File: src/rtl/bcd_operand_sequencer_pkg.sv
// Shared definitions for the BCD operand-entry stage and its adder-side peers.
// Holds the default digit width, the largest accepted digit, the default
// synchronizer depth and the state/phase encoding shown on the status LEDs.
package bcd_operand_sequencer_pkg;

  localparam int DIGIT_W_DEF     = 4;
  localparam int MAX_DIGIT_DEF   = 9;
  localparam int SYNC_STAGES_DEF = 2;

  // The enum values double as the phase output code.
  typedef enum logic [1:0] {
    S_A    = 2'b00,
    S_B    = 2'b01,
    S_LOAD = 2'b10,
    S_SHOW = 2'b11
  } state_t;

endpackage

File: src/rtl/bcd_operand_sequencer_sync_edge_detect.sv
// sync_edge_detect: brings an asynchronous level into the clock domain and
// turns its rising edge into a registered one-cycle pulse.
// Ports:
//   clock  in  rising-edge clock
//   reset  in  asynchronous active-low reset
//   d      in  asynchronous level input
//   pulse  out one-cycle pulse, SYNC_STAGES+1 clocks after d rises
// All synchronizer and history flops reset to RESET_VAL. With RESET_VAL=1 a
// level already high when reset releases looks like "no change", so a held
// button never produces a spurious pulse.
module sync_edge_detect #(
  parameter int   SYNC_STAGES = 2,
  parameter logic RESET_VAL   = 1'b1
) (
  input  logic clock,
  input  logic reset,
  input  logic d,
  output logic pulse
);

  logic [SYNC_STAGES-1:0] sync_q;
  logic                   hist_q;

  always_ff @(posedge clock or negedge reset) begin
    if (!reset) begin
      sync_q <= {SYNC_STAGES{RESET_VAL}};
      hist_q <= RESET_VAL;
      pulse  <= 1'b0;
    end else begin
      sync_q <= {sync_q[SYNC_STAGES-2:0], d};
      hist_q <= sync_q[SYNC_STAGES-1];
      // Registered so the pulse lands exactly SYNC_STAGES+1 clocks after d.
      pulse  <= sync_q[SYNC_STAGES-1] & ~hist_q;
    end
  end

endmodule

File: src/rtl/bcd_operand_sequencer.sv
// bcd_operand_sequencer: operand-entry stage in front of the BCD adder.
// The user keys digit A, then digit B (with carry-in), each confirmed by the
// enter button. Valid digits are held on a/b/c4 and load pulses once so the
// adder's result register captures the sum.
// Ports:
//   clock  in   rising-edge clock
//   reset  in   asynchronous active-low reset
//   enter  in   pushbutton level (asynchronous, pre-debounced)
//   clear  in   synchronous abort back to digit-A entry
//   din    in   digit switches
//   cin    in   carry-in switch, sampled together with digit B
//   a, b   out  operands to the adder
//   c4     out  carry-in to the adder
//   load   out  capture strobe to the adder result register
//   busy   out  high in S_B and S_LOAD
//   err    out  sticky invalid-digit flag
//   phase  out  current state code (status LEDs / debug view of the FSM)
// Handshake: load is a one-way strobe with no ready; the receiver must
// capture a/b/c4 on the single clock in which load is high. a/b/c4 are stable
// throughout that cycle and do not change until the next accepted capture,
// clear or reset.
module bcd_operand_sequencer
  import bcd_operand_sequencer_pkg::*;
#(
  parameter int DIGIT_W     = DIGIT_W_DEF,
  parameter int MAX_DIGIT   = MAX_DIGIT_DEF,
  parameter int SYNC_STAGES = SYNC_STAGES_DEF
) (
  input  logic               clock,
  input  logic               reset,
  input  logic               enter,
  input  logic               clear,
  input  logic [DIGIT_W-1:0] din,
  input  logic               cin,
  output logic [DIGIT_W-1:0] a,
  output logic [DIGIT_W-1:0] b,
  output logic               c4,
  output logic               load,
  output logic               busy,
  output logic               err,
  output logic [1:0]         phase
);

  localparam logic [DIGIT_W-1:0] MAX_D = DIGIT_W'(MAX_DIGIT);

  logic   enter_p;
  state_t state, next_state;
  logic   digit_ok;
  logic   cap_a, cap_b, set_err, clr_err;

  sync_edge_detect #(
    .SYNC_STAGES (SYNC_STAGES),
    .RESET_VAL   (1'b1)
  ) u_sync (
    .clock (clock),
    .reset (reset),
    .d     (enter),
    .pulse (enter_p)
  );

  assign digit_ok = (din <= MAX_D);

  always_ff @(posedge clock or negedge reset) begin
    if (!reset) state <= S_A;
    else        state <= next_state;
  end

  // clear wins over any enter_p in the same cycle; operand clearing for it is
  // done in the register process below.
  always_comb begin
    next_state = state;
    cap_a      = 1'b0;
    cap_b      = 1'b0;
    set_err    = 1'b0;
    clr_err    = 1'b0;
    if (clear) begin
      next_state = S_A;
    end else begin
      case (state)
        S_A: if (enter_p) begin
          if (digit_ok) begin
            cap_a      = 1'b1;
            clr_err    = 1'b1;
            next_state = S_B;
          end else begin
            set_err    = 1'b1;
          end
        end
        S_B: if (enter_p) begin
          if (digit_ok) begin
            cap_b      = 1'b1;
            clr_err    = 1'b1;
            next_state = S_LOAD;
          end else begin
            set_err    = 1'b1;
          end
        end
        S_LOAD: next_state = S_SHOW;
        S_SHOW: if (enter_p) begin
          clr_err    = 1'b1;
          next_state = S_A;
        end
        default: next_state = S_A;
      endcase
    end
  end

  always_ff @(posedge clock or negedge reset) begin
    if (!reset) begin
      a   <= '0;
      b   <= '0;
      c4  <= 1'b0;
      err <= 1'b0;
    end else if (clear) begin
      a   <= '0;
      b   <= '0;
      c4  <= 1'b0;
      err <= 1'b0;
    end else begin
      if (cap_a) a <= din;
      if (cap_b) begin
        b  <= din;
        c4 <= cin;
      end
      if (set_err)      err <= 1'b1;
      else if (clr_err) err <= 1'b0;
    end
  end

  // Decoded from state so load covers exactly the S_LOAD cycle, including
  // one in which clear is also asserted.
  assign load  = (state == S_LOAD);
  assign busy  = (state == S_B) || (state == S_LOAD);
  assign phase = state;

endmodule

File: config.mk
export PLATFORM = asap7
export DESIGN_NAME = bcd_operand_sequencer
export DESIGN_NICKNAME = d
export VERILOG_FILES = /design/src/rtl/bcd_operand_sequencer_pkg.sv /design/src/rtl/bcd_operand_sequencer_sync_edge_detect.sv /design/src/rtl/bcd_operand_sequencer.sv
export SDC_FILE = /design/constraint.sdc
export NUM_CORES = 1
export LEC_CHECK = 0
export BUFFER_PORTS_ARGS = -buffer_cell BUFx2_ASAP7_75t_R
export CAP_MARGIN = 25
export CORE_ASPECT_RATIO = 2
export CORE_MARGIN = 1
export CORE_UTILIZATION = 30
export CORNER = TC
export CTS_BUF_LIST = BUFx4_ASAP7_75t_R BUFx8_ASAP7_75t_R
export CTS_CLUSTER_DIAMETER = 40
export DETAILED_ROUTE_END_ITERATION = 7
export GPL_TIMING_DRIVEN = 0
export PLACE_DENSITY_LB_ADDON = 0.2
export SETUP_SLACK_MARGIN = 40.0
export SLEW_MARGIN = 0
export SYNTH_ARGS = -nofsm -noshare
export SYNTH_HDL_FRONTEND = slang
export SYNTH_SLANG_ARGS = --single-unit
export TNS_END_PERCENT = 100
File: constraint.sdc
# times in ps, capacitances in fF
create_clock -name clock -period 340 [get_ports clock]
set_clock_uncertainty 10 [all_clocks]
set_input_delay 51 -clock clock [delete_from_list [all_inputs] [get_ports clock]]
set_output_delay 51 -clock clock [all_outputs]
set_load 1 [all_outputs]
* Word-level counts from Yosys, hierarchy flattened
Cells that the tools add are included.
Word-level totals: bits in registers 16, input bits 9, output and inout bits 14, logic and storage cells 55
Cells by class: $lt $le $gt $ge 1, eq/ne operators 8, mux-type cells 29, bitwise operators 2, reduce and logical (&&, ||, !) cells 7
Operator list (number):
- 1-bit 2-to-1 mux | 17
- 4-bit 2-to-1 mux | 4
- 2-bit 2-to-1 mux | 6
- 3-bit by 2-bit != test with 1-bit output (second input constant) | 3
- 2-bit one-hot mux with 4 select lines | 1
- 3-bit != test (second input constant) | 2
- 5-bit AND reduction | 1
- 2-bit == test (second input constant) | 2
- 4-bit <= comparator (second input constant) | 1
- 2-bit nonzero test | 2
- 3-bit nonzero test | 1
- 2-bit by 1-bit == test with 1-bit output (second input constant) | 1
- 2-bit logical NOT | 1
- 1-bit one-hot mux with 2 select lines | 1
- 2-bit OR reduction | 1
- 1-bit bitwise AND | 1
- 1-bit logical OR | 1
- 1-bit inverter | 1

* Logic depth before layout (Yosys ltp)
Gate-level depths: netlist (run 1).
word-level depth 8, depth in mapped cells 5, mapped depth without buffers 4

* Cells and area by module
Synthesis (run 1) repeated with hierarchy kept, for this count alone.
Unflattened totals: cells, all modules 80, area total of the unflattened synthesis 11.489 sq um
By module, submodules not included:
- bcd_operand_sequencer | instances 1, cells each 71, area an instance 9.608 sq um, sequential area each 4.549 sq um
- sync_edge_detect | instances 1, cells each 9, area an instance 1.881 sq um, sequential area each 1.516 sq um

* Worst setup path after synthesis (run 1)
Ideal clock, no wire load.
path type register -> register, from register u_sync.pulse, to register a[0], setup time 18.8 ps, arrival 182.5 ps, data required time 311.2 ps, slack 128.7 ps, stages on the path, launching flop included 6, path buffers 1, period minus slack after synthesis 211.3 ps, path through DFFASRHQNx1 > INVx1 > AND4x2 > BUFx6f > AND2x2 > OA21x2
Between the ends: longest elaborated chain between the ends 4
Ends and longest elaborated chain:
- start: declaration | RTL line bcd_operand_sequencer_sync_edge_detect.sv:18 | output logic pulse
- start signal: assignment | RTL line bcd_operand_sequencer_sync_edge_detect.sv:33 | pulse <= sync_q[SYNC_STAGES-1] & ~hist_q;
- 1-bit 2-to-1 mux | RTL line bcd_operand_sequencer.sv:80 | S_A: if (enter_p) begin
- 1-bit 2-to-1 mux | RTL line bcd_operand_sequencer.sv:79 | case (state)
- 1-bit 2-to-1 mux | RTL line bcd_operand_sequencer.sv:76 | if (clear) begin
- 2-bit nonzero test (no source line)
- end signal: assignment | RTL line bcd_operand_sequencer.sv:120 | if (cap_a) a <= din;
- end: declaration | RTL line bcd_operand_sequencer.sv:35 | output logic [DIGIT_W-1:0] a,
No other way between the ends. A chain may end at the register's enable or synchronous reset.

* Worst setup path in the final report (run 1)
from register state[1], in the netlist phase[1], to output port busy
Between the ends: longest elaborated chain between the ends 2, elaborated cells on any way between the ends 3, those cells by class eq/ne: 2; reduce/logical: 1
Ends and longest elaborated chain:
- start: declaration | RTL line bcd_operand_sequencer.sv:47 | state_t state, next_state;
- start signal: assignment | RTL line bcd_operand_sequencer.sv:65 | else state <= next_state;
- 2-bit by 1-bit == test with 1-bit output / 2-bit == test (equally long branches) | RTL line bcd_operand_sequencer.sv:133 | assign busy = (state == S_B) || (state == S_LOAD);
- 1-bit logical OR (*) | RTL line bcd_operand_sequencer.sv:133
- end: declaration | RTL line bcd_operand_sequencer.sv:39 | output logic busy,
Mark *: on every way between the ends. The rest lies on a longest branch, timed or not.

==> results of run 1 <==
==> power groups by stage <==
stage	clock, mW	sequential [mW]	combinational, mW
3_5_place_dp	0	0.0392	0.0168
5_1_grt	0.0453	0.0383	0.0182
2_1_floorplan	0	0.0391	0.0109
3_3_place_gp	0	0.0392	0.0167
4_1_cts	0.0441	0.0382	0.0172
6_report	0.0432	0.0382	0.0170
==> how the worst max path moves through the flow <==
stage / start / to / cells after the start
detailed placement: din[2] / b[1]$_DFFE_PN0P_ / 5
floorplan: u_sync.pulse$_DFF_PN0_ / a[0]$_DFFE_PN0P_ / 5
finish: phase[1]$_DFFE_PN0P_ / busy / 3
CTS: phase[1]$_DFFE_PN0P_ / busy / 3
global placement: din[2] / b[1]$_DFFE_PN0P_ / 5
global route: phase[1]$_DFFE_PN0P_ / busy / 3
==> registers in the layout, summed over array words and instances, names as in the netlist <==
register	count
a	4
u_sync.pulse	1
u_sync.sync_q	2
u_sync.hist_q	1
err	1
c4	1
b	4
phase	2
==> cells by family (layout without fill, tap and decap cells) <==
group,Yosys count,after routing
AOI/OAI and AO/OA,17,17
xor gates and xnor gates,1,1
buffers and inverters,21,48
DFF,16,16
other,1,16
and+or+nand+nor,25,25
==> per-stage QoR <==
stage / worst slack [ps] / area [µm²] / utilization
floorplan: 129 / 12.3 / -
global placement: 111 / 15.7 / 0.416
detailed placement: 111 / 15.7 / 0.416
CTS: 88.1 / 16.3 / 0.432
global route: 83.4 / 16.3 / 0.432
finish: 88.9 / 16.3 / 0.432
==> what timing repair did <==
| item | in CTS | in global routing |
|---|---|---|
| setup buffers | 0 | 0 |
| endpoints found under the hold margin | 14 | 0 |
| resized for setup | 0 | 0 |
| hold buffers | 2 | 0 |
==> cell type report <==
type / count / share of cell area
Timing Repair Buffer: 23 / 0.103
Clock buffer: 4 / 0.0295
Buffer: 5 / 0.0321
Tie cell: 16 / 0.0429
Multi-Input combinational cell: 43 / 0.260
Tap cell: 64 / 0.114
Sequential cell: 16 / 0.371
Inverter: 16 / 0.0473
==> synthesized netlist by cell type <==
cell,n
AND2x2,7
AND3x1,5
AND4x2,1
AO21x1,1
AO21x2,4
AO32x1,1
AOI211x1,1
BUFx2,2
BUFx3,1
BUFx6f,2
DFFASRHQNx1,16
INVx1,15
INVx6,1
NAND2x1,1
NOR2x1,10
OA211x2,1
OA21x2,8
OAI21x1,1
OR4x2,1
TIEHIx1,1
XOR2x2,1
==> layer usage <==
layer	wire (µm)	part of all wire	global-route usage	vias up
M3	112	0.54	0.0924	39
M2	71	0.34	0.0647	428
M5	12	0.057	0.0253	0
M7	0	0	0	-
M4	11	0.053	0.0132	12
M1	-	-	-	318
M6	0	0	0	0
==> results.toml, run 1 <==
[outcome]
status = "finished, final reports clean"

[critical_path]
reg2reg_setup_slack_ps = 114
r2r-start = "u_sync.pulse$_DFF_PN0_"
cp_slowest_cell = "DFFASRHQNx1"
cp.required_ps = 279
r2r_cells = 5
r2r_end = "a[0]$_DFFE_PN0P_"
worstSetupEndpointType = "primary output"
start_kind = "register"
arrival_ps = 190
criticalPathCategory = "register to primary output"
slowest_delay_ps = 61
path_max_fanout = 7
worstPathCellList = "BUFx6f > XOR2x2 > BUFx2"
cp_top_family = "flip-flops"
cp_num_buf_inv = 2

[routing]
first_iter_violations = 15
vias = 797
wire_per_inst_um = 1.12
detail-route-antenna-nets = 0
wirelength_um = 209
drc = 0
first_pass_iters = 2
vias_per_cell = 4.26

[layout]
drive_above_1_share = 0.455
seqCellArea_um2 = 6.07
nets = 133
layoutNonFillerInstCount = 187
n_fill_cell = 231
most-common-layout-cells = "BUFx2, DFFASRHQNx1, TIEHIx1"
syn_to_final_growth_pct = 40.2
num_antenna_cells = 0
layout_commonest_cell = "BUFx2"
multiInputGateArea_um2 = 4.24

[place]
io_buffers = 21
gp_congestion = 0.500
dpl.hpwl_um = 171
dp.cells = 181

[global_routing]
grt_usage = 0.0404
grt_pass1_vias = 881
grt_max_degree = 17
grt_overflow_total = 0
grt_pass1_wl_um = 350

[synthesis]
yosysWarnings = 1
yosys.area.top_type = "DFFASRHQNx1"
synth-simple-area-share = 0.193
synthTopCellsByArea = "DFFASRHQNx1, NOR2x1, OA21x2, INVx1, AND2x2"
syn_area_um2 = 11.6
yosysSeqAreaShare = 0.521
synth_compound_area_frac = 0.158
synth_comb_area_leader = "simple AND/OR/NAND/NOR gates"
synth_top_cell_area_share = 0.521
postSynthAreaPerCell_um2 = 0.144
synth_seq_cells = 16
synth_xor_area_frac = 0.0138
syn_inst = 81
ys_types = 21
synth_fa_ha_area_frac = 0

[flow_run]
maxCapViolCount = 0

[floorplan]
initial_utilization = 0.308
core_area_um2 = 37.8
rows = 32
die_w_um = 6.41
pin_count = 23
die_area_um2 = 69.3
die_y_um = 10.8

[sta]
timing.fmax_mhz = 3980
hold-worst-slack_ps = 8.13
hold_violations = 0
worst-slew-pin-transition_ps = 76.0
final_max_slew_viol_count = 0
setup_violations = 0
tns_ps = 0
fin_crit_sh = 0.739
fin_crit_ps = 251
maxSlewHeadroom = 0.762
grt_setup_unrepaired = "false"

[clocking]
clk_latency_ps = 50
numCtsBuffers = 3
cts_tree = "done"
clkSlewWorstSetupHoldPaths_ps = 19
numClockSinks = 16
htreeDepth = 1
clockBufferDepth = 2
cts-root-buf = "BUFx4"

[power_and_ir_drop]
sw_frac_of_total = 0.283
clkPwrFrac = 0.439
cellLeakagePower_nw = 12.1
combPwrFrac = 0.173
ir_drop_v = 0.00144
switching_power_uw = 27.8
p_per_area_nw_per_um2 = 6030
p_int_uw = 70.6
p_total_uw = 98.5
p_seq_frac = 0.388

[hold_path]
hold_depth = 2
hold_start = "enter"
holdPathEnd = "u_sync.sync_q[0]$_DFF_PN1_"
hp-class = "input pin to register"
(Power assumes the default switching activity.)
==> run 2, diff against run 1 <==
--- a/config.mk
+++ b/config.mk
@@ -5,6 +5,7 @@
 export SDC_FILE = /design/constraint.sdc
 export NUM_CORES = 1
 export LEC_CHECK = 0
+export ABC_AREA = 1
 export BUFFER_PORTS_ARGS = -buffer_cell BUFx2_ASAP7_75t_R
 export CAP_MARGIN = 25
 export CORE_ASPECT_RATIO = 2
==> constraint.sdc (replaced) <==
# times in ps, capacitances in fF
create_clock -name clock -period 233 [get_ports clock]
set_clock_uncertainty 10 [all_clocks]
set_input_delay 34.95 -clock clock [delete_from_list [all_inputs] [get_ports clock]]
set_output_delay 34.95 -clock clock [all_outputs]
set_load 1 [all_outputs]
==> run 2 against run 1 <==
Net effect:
- the run now ends with negative setup slack unresolved
- power up 82%
- sequential cell count is the same
- final cell count grew 20%
- global-route usage increased by 0.29 points
- sequential power up 52%
- combinational power increased to 3.4 times the previous value
- critical path depth unchanged
- register-to-register slack worse by 110 ps
==> results.toml, run 2 <==
[floorplan]
initial_utilization = 0.308
rows = 34
pin_count = 23
die_area_um2 = 75.9
die_w_um = 6.68
die_y_um = 11.4
core_area_um2 = 42.6

[power_and_ir_drop]
clkPwrFrac = 0.351
p_int_uw = 122
sw_frac_of_total = 0.320
ir_drop_v = 0.00287
p_seq_frac = 0.324
cellLeakagePower_nw = 17.6
p_per_area_nw_per_um2 = 8750
combPwrFrac = 0.325
switching_power_uw = 57.2

[synthesis]
synthArstFlopShare = 1.00
yosysMostFrequentCell = "NAND2x1"
syn_area_um2 = 13.1
synth_seq_cells = 16
synth_compound_area_frac = 0.168
postSynthAreaPerCell_um2 = 0.141
ys.flop_type = "DFFASRHQNx1"
yosysWarnings = 1
syn_inst = 93
synth-simple-area-share = 0.257
synth_xor_area_frac = 0.0122
synthTopCellsByArea = "DFFASRHQNx1, OAI21x1, NAND2x1, INVx1, AND2x2"
yosysSeqAreaShare = 0.462
synth_fa_ha_area_frac = 0
ys_types = 19
yosys.area.top_type = "DFFASRHQNx1"
synth_comb_area_leader = "simple AND/OR/NAND/NOR gates"
synth_top_cell_area_share = 0.462
synth_common_cells = "NAND2x1, DFFASRHQNx1, OAI21x1, INVx1, AND2x2"

[outcome]
status = "finished, violations left"
violations = "negative setup slack"

[layout]
drive_above_1_share = 0.465
layout_commonest_cell = "BUFx3"
reg.largest.list = "a (4), b (4)"
most-common-layout-cells = "BUFx3, BUFx2, NAND2x1"
nets = 167
stdcell_area_um2 = 20.4
num_antenna_cells = 0
syn_to_final_growth_pct = 55.5

[critical_path]
r2r_cells = 7
cp.required_ps = 188
r2r_end = "a[3]$_DFFE_PN0P_"
cp_top_family = "flip-flops"
cp_num_buf_inv = 2
worstSetupEndpointType = "primary output"
path_max_fanout = 4
slowest_delay_ps = 61
start_kind = "register"
arrival_ps = 190
cp_slowest_cell = "DFFASRHQNx1"
r2r-start = "phase[1]$_DFFE_PN0P_"
criticalPathCategory = "register to primary output"
reg2reg_setup_slack_ps = 8
worstPathCellList = "BUFx6f > XOR2x2 > BUFx3"

[hold_path]
holdPathEnd = "phase[1]$_DFFE_PN0P_"
hold_start = "clear"
hp-class = "input pin to register"
hold_depth = 3

[sta]
final_max_slew_viol_count = 0
timing.fmax_mhz = 4270
worst-slew-pin-transition_ps = 63.8
hold-worst-slack_ps = 2.35
grt_setup_unrepaired = "true"
maxSlewHeadroom = 0.801
fin_crit_sh = 1.01
setup_violations = 1
fin_ws_ps = -1.45
fin_crit_ps = 234
hold_violations = 0

[global_routing]
grt_pass1_vias = 927
grt_overflow_total = 0
use_m4 = 0.0194
busiest_layer = "M3"
gr-usage-m2 = 0.0714
grt_max_degree = 14
grt_usage = 0.0433
grt_util_m3 = 0.0977
grt_pass1_wl_um = 402

[clocking]
htreeDepth = 1
numClockSinks = 16
cts-root-buf = "BUFx4"
clk_latency_ps = 50
cts_tree = "done"
numCtsBuffers = 3
clockBufferDepth = 2
clkSlewWorstSetupHoldPaths_ps = 19

[place]
gp_congestion = 0.514
dpl.hpwl_um = 193
dpl_cell_area_um2 = 17.4
io_buffers = 21

[routing]
wire_per_inst_um = 1.12
m2Wirelength_um = 79
m3_wirelength_um = 145
first_iter_violations = 1
dr_wl_m4_um = 19
vias = 910
vias_per_cell = 4.04
drc = 0
wirelength_um = 252
detail-route-antenna-nets = 0
first_pass_iters = 3

[flow_run]
maxCapViolCount = 0
## run 2: worst max path at each step
stage / startpoint / endpoint / slack, ps / cells after the start
global placement: u_sync.pulse$_DFF_PN0_ / a[3]$_DFFE_PN0P_ / 18 / 4
global route: phase[0]$_DFFE_PN0P_ / busy / -7 / 3
floorplan: phase[1]$_DFFE_PN0P_ / a[0]$_DFFE_PN0P_ / 28 / 6
finish: phase[0]$_DFFE_PN0P_ / busy / -1 / 3
detailed placement: phase[1]$_DFFE_PN0P_ / a[3]$_DFFE_PN0P_ / 16 / 6
CTS: phase[0]$_DFFE_PN0P_ / busy / -3 / 3
## run 2: timing repair
item | in CTS | in global routing
resized for setup | 4 | 15
pin swaps | 7 | 5
setup buffers | 12 | 6
hold buffers | 6 | 0
endpoints found under the hold margin | 17 | 0
endpoints found under the setup margin | 19 | 24
## run 2: logic make-up (layout without fill, tap and decap cells)
family	Yosys count	after routing
XOR/XNOR	1	1
AO/OA/AOI/OAI	19	19
buffers and inverters	21	70
flip-flops	16	16
AND/OR/NAND/NOR	35	35
other	1	16
## run 2: area by class of cell
type                            instances  area (µm²)
Buffer                                  3       0.365
Clock buffer                            4       0.481
Fill cell                             266        22.2
Inverter                               18        1.02
Multi-Input combinational cell         55        5.74
Sequential cell                        16        6.07
Tap cell                               68        1.98
Tie cell                               16       0.700
Timing Repair Buffer                   45        4.07
## run 2: metal layers
metal	up-vias	part of all wire
M4	10	0.075
M2	476	0.31
M3	35	0.58
M7	-	0
M1	389	-
M5	0	0.028
M6	0	0
## run 2: worst reg2reg max path, stage delays in order, from the launching register on
cell and delay (ps):
DFFASRHQNx1 62, BUFx6f 24, BUFx12f 19, INVx8 10
NOR2x2 14, NAND2x2 26, OAI21x1 25, OAI21x1 18
## run 2: stage by stage
stage	worst slack, ps	setup TNS, ps	utilization	instances	total power, mW
after floorplan	28.2	0	-	108	0.0907
after global placement	18.5	0	0.407	197	0.102
after detailed placement	16.2	0	0.407	197	0.102
after CTS	-3.06	-3.78	0.458	219	0.175
after global routing	-7.20	-9.64	0.479	225	0.185
final	-1.45	-1.45	0.479	225	0.179
## run 2: power groups by stage
stage / clock [mW] / sequential, mW / combinational, mW
2_1_floorplan: 0 / 0.0592 / 0.0315
3_3_place_gp: 0 / 0.0595 / 0.0420
3_5_place_dp: 0 / 0.0595 / 0.0424
4_1_cts: 0.0645 / 0.0578 / 0.0533
5_1_grt: 0.0664 / 0.0580 / 0.0609
6_report: 0.0628 / 0.0579 / 0.0581
==> run 3, diff against run 2 <==
--- a/config.mk
+++ b/config.mk
@@ -12,7 +12,6 @@
 export CORE_MARGIN = 1
 export CORE_UTILIZATION = 30
 export CORNER = TC
-export CTS_BUF_LIST = BUFx4_ASAP7_75t_R BUFx8_ASAP7_75t_R
 export CTS_CLUSTER_DIAMETER = 40
 export DETAILED_ROUTE_END_ITERATION = 7
 export GPL_TIMING_DRIVEN = 0
==> run 3 against run 2 <==
Net effect:
- core utilization shrank 1.7 points
- routed wire length down 4.0%
- clock-buffer cell count unchanged
- critical path depth unchanged
- global-route usage shrank 0.12 points
- highest routed layer unchanged
- sequential share of layout area rose by 1.1 points
- the flow now finishes without violations
- hold slack gained 3.3 ps
- final cell count down 1.8%
- cell area down 3.6%
- critical path type unchanged
- via count grew 0.11%
- non-clock buffer count is 4 lower
- power down 7.4%
==> results.toml, run 3 (synthesis gave the netlist of run 2 again) <==
[outcome]
status = "finished, final reports clean"

[sta]
fin_ws_ps = 2.77
grt_setup_unrepaired = "true"
timing.fmax_mhz = 4340
maxSlewHeadroom = 0.802
hold_violations = 0
fin_crit_sh = 0.988
final_max_slew_viol_count = 0
worst-slew-pin-transition_ps = 63.2
setup_violations = 0
fin_crit_ps = 230

[critical_path]
slowest_delay_ps = 64
worstSetupEndpointType = "primary output"
cp.required_ps = 188
criticalPathCategory = "register to primary output"
path_max_fanout = 4
cp_slowest_cell = "DFFASRHQNx1"
arrival_ps = 185
worstPathCellList = "BUFx6f > XOR2x2 > BUFx3"
cp_num_buf_inv = 2
start_kind = "register"
cp_top_family = "flip-flops"

[routing]
vias = 911
wirelength_um = 242
first_pass_iters = 2
detail-route-antenna-nets = 0
wire_per_inst_um = 1.10
vias_per_cell = 4.12
drc = 0
first_iter_violations = 5

[clocking]
clk_latency_ps = 43
clockBufferDepth = 2
clkSlewWorstSetupHoldPaths_ps = 28
cts-root-buf = "BUFx2"
numClockSinks = 16
cts_tree = "done"
numCtsBuffers = 3
htreeDepth = 1

[power_and_ir_drop]
p_per_area_nw_per_um2 = 8410
ir_drop_v = 0.00260
cellLeakagePower_nw = 15.7
p_total_uw = 165

[layout]
layout_commonest_cell = "BUFx2"
layoutNonFillerInstCount = 221
nets = 163
reg.largest.list = "a (4), b (4)"
most-common-layout-cells = "BUFx2, NAND2x1, OAI21x1, DFFASRHQNx1, TIEHIx1"
num_antenna_cells = 0
drive_above_1_share = 0.458
syn_to_final_growth_pct = 49.8

[floorplan]
initial_utilization = 0.308
core_area_um2 = 42.6
die_y_um = 11.4
die_area_um2 = 75.9
pin_count = 23
rows = 34
die_w_um = 6.68

[global_routing]
grt_pass1_vias = 896
grt_overflow_total = 0
grt_max_degree = 11
grt_usage = 0.0422
grt_pass1_wl_um = 391

[flow_run]
maxCapViolCount = 0

[place]
dpl.hpwl_um = 193
gp_congestion = 0.514
dp.cells = 197
io_buffers = 21
pre_cts_slack_ps = 16.2

[hold_path]
hp-class = "input pin to register"
[run 3: cell count changes in the layout (fill, tap and decap cells not counted), sizes merged]
cell	delta
BUF	-4
[run 3: final timing paths]
check,start,endpoint,slack [ps],depth (start not counted)
hold reg to reg,u_sync.sync_q[0]$_DFF_PN1_,u_sync.sync_q[1]$_DFF_PN1_,37,1
min in group asynchronous,reset,err$_DFFE_PN0P_,7,3
setup reg to reg,phase[1]$_DFFE_PN0P_,a[3]$_DFFE_PN0P_,5,7
max in group asynchronous,reset,b[1]$_DFFE_PN0P_,147,4
hold / removal,clear,phase[1]$_DFFE_PN0P_,6,3
setup / recovery,phase[0]$_DFFE_PN0P_,busy,3,3
[run 3: metal layers]
metal | wire (µm) | global-route usage
M2 | 73 | 0.0698
M3 | 140 | 0.0945
M4 | 20 | 0.0189
M5 | 8 | 0.0205
M6 | 0 | 0
M7 | 0 | 0
[run 3: final cells by class]
cell class              instances  area [µm²]
clock buffers                   4       0.394
plain buffers                   3       0.365
multi-input cells              55        5.74
flip-flops and latches         16        6.07
well taps                      68        1.98
tie cells                      16       0.700
inverters                      18        1.04
fillers                       260        22.9
repair buffers                 41        3.40
[run 3: through the flow]
step	util	hold WS [ps]	area, µm²	setup TNS, ps
finish	0.462	5.70	19.7	0
global route	0.462	4.57	19.7	-15.3
CTS	0.444	4.22	18.9	0
detailed placement	0.407	30.5	17.4	0
global placement	0.407	30.5	17.4	0
floorplan	-	-1.72	13.9	0
[run 3: where the power goes]
part           internal [mW]  switching (mW)  leakage, nW
sequential            0.0555         0.00211         2.43
combinational         0.0259          0.0292         12.8
clock                 0.0276          0.0252        0.443
[run 3: repair_timing]
item / in CTS / in global routing
gates cloned: 0 / 0
endpoints found under the hold margin: 17 / 0
hold buffers: 5 / 0
resized for setup: 3 / 8
endpoints found under the setup margin: 14 / 24
setup buffers: 8 / 7
pin swaps: 2 / 9
[run 3: worst min-delay path, cell delays in order]
cell and delay (ps):
BUFx2 21, AOI21x1 12, OAI21x1 9
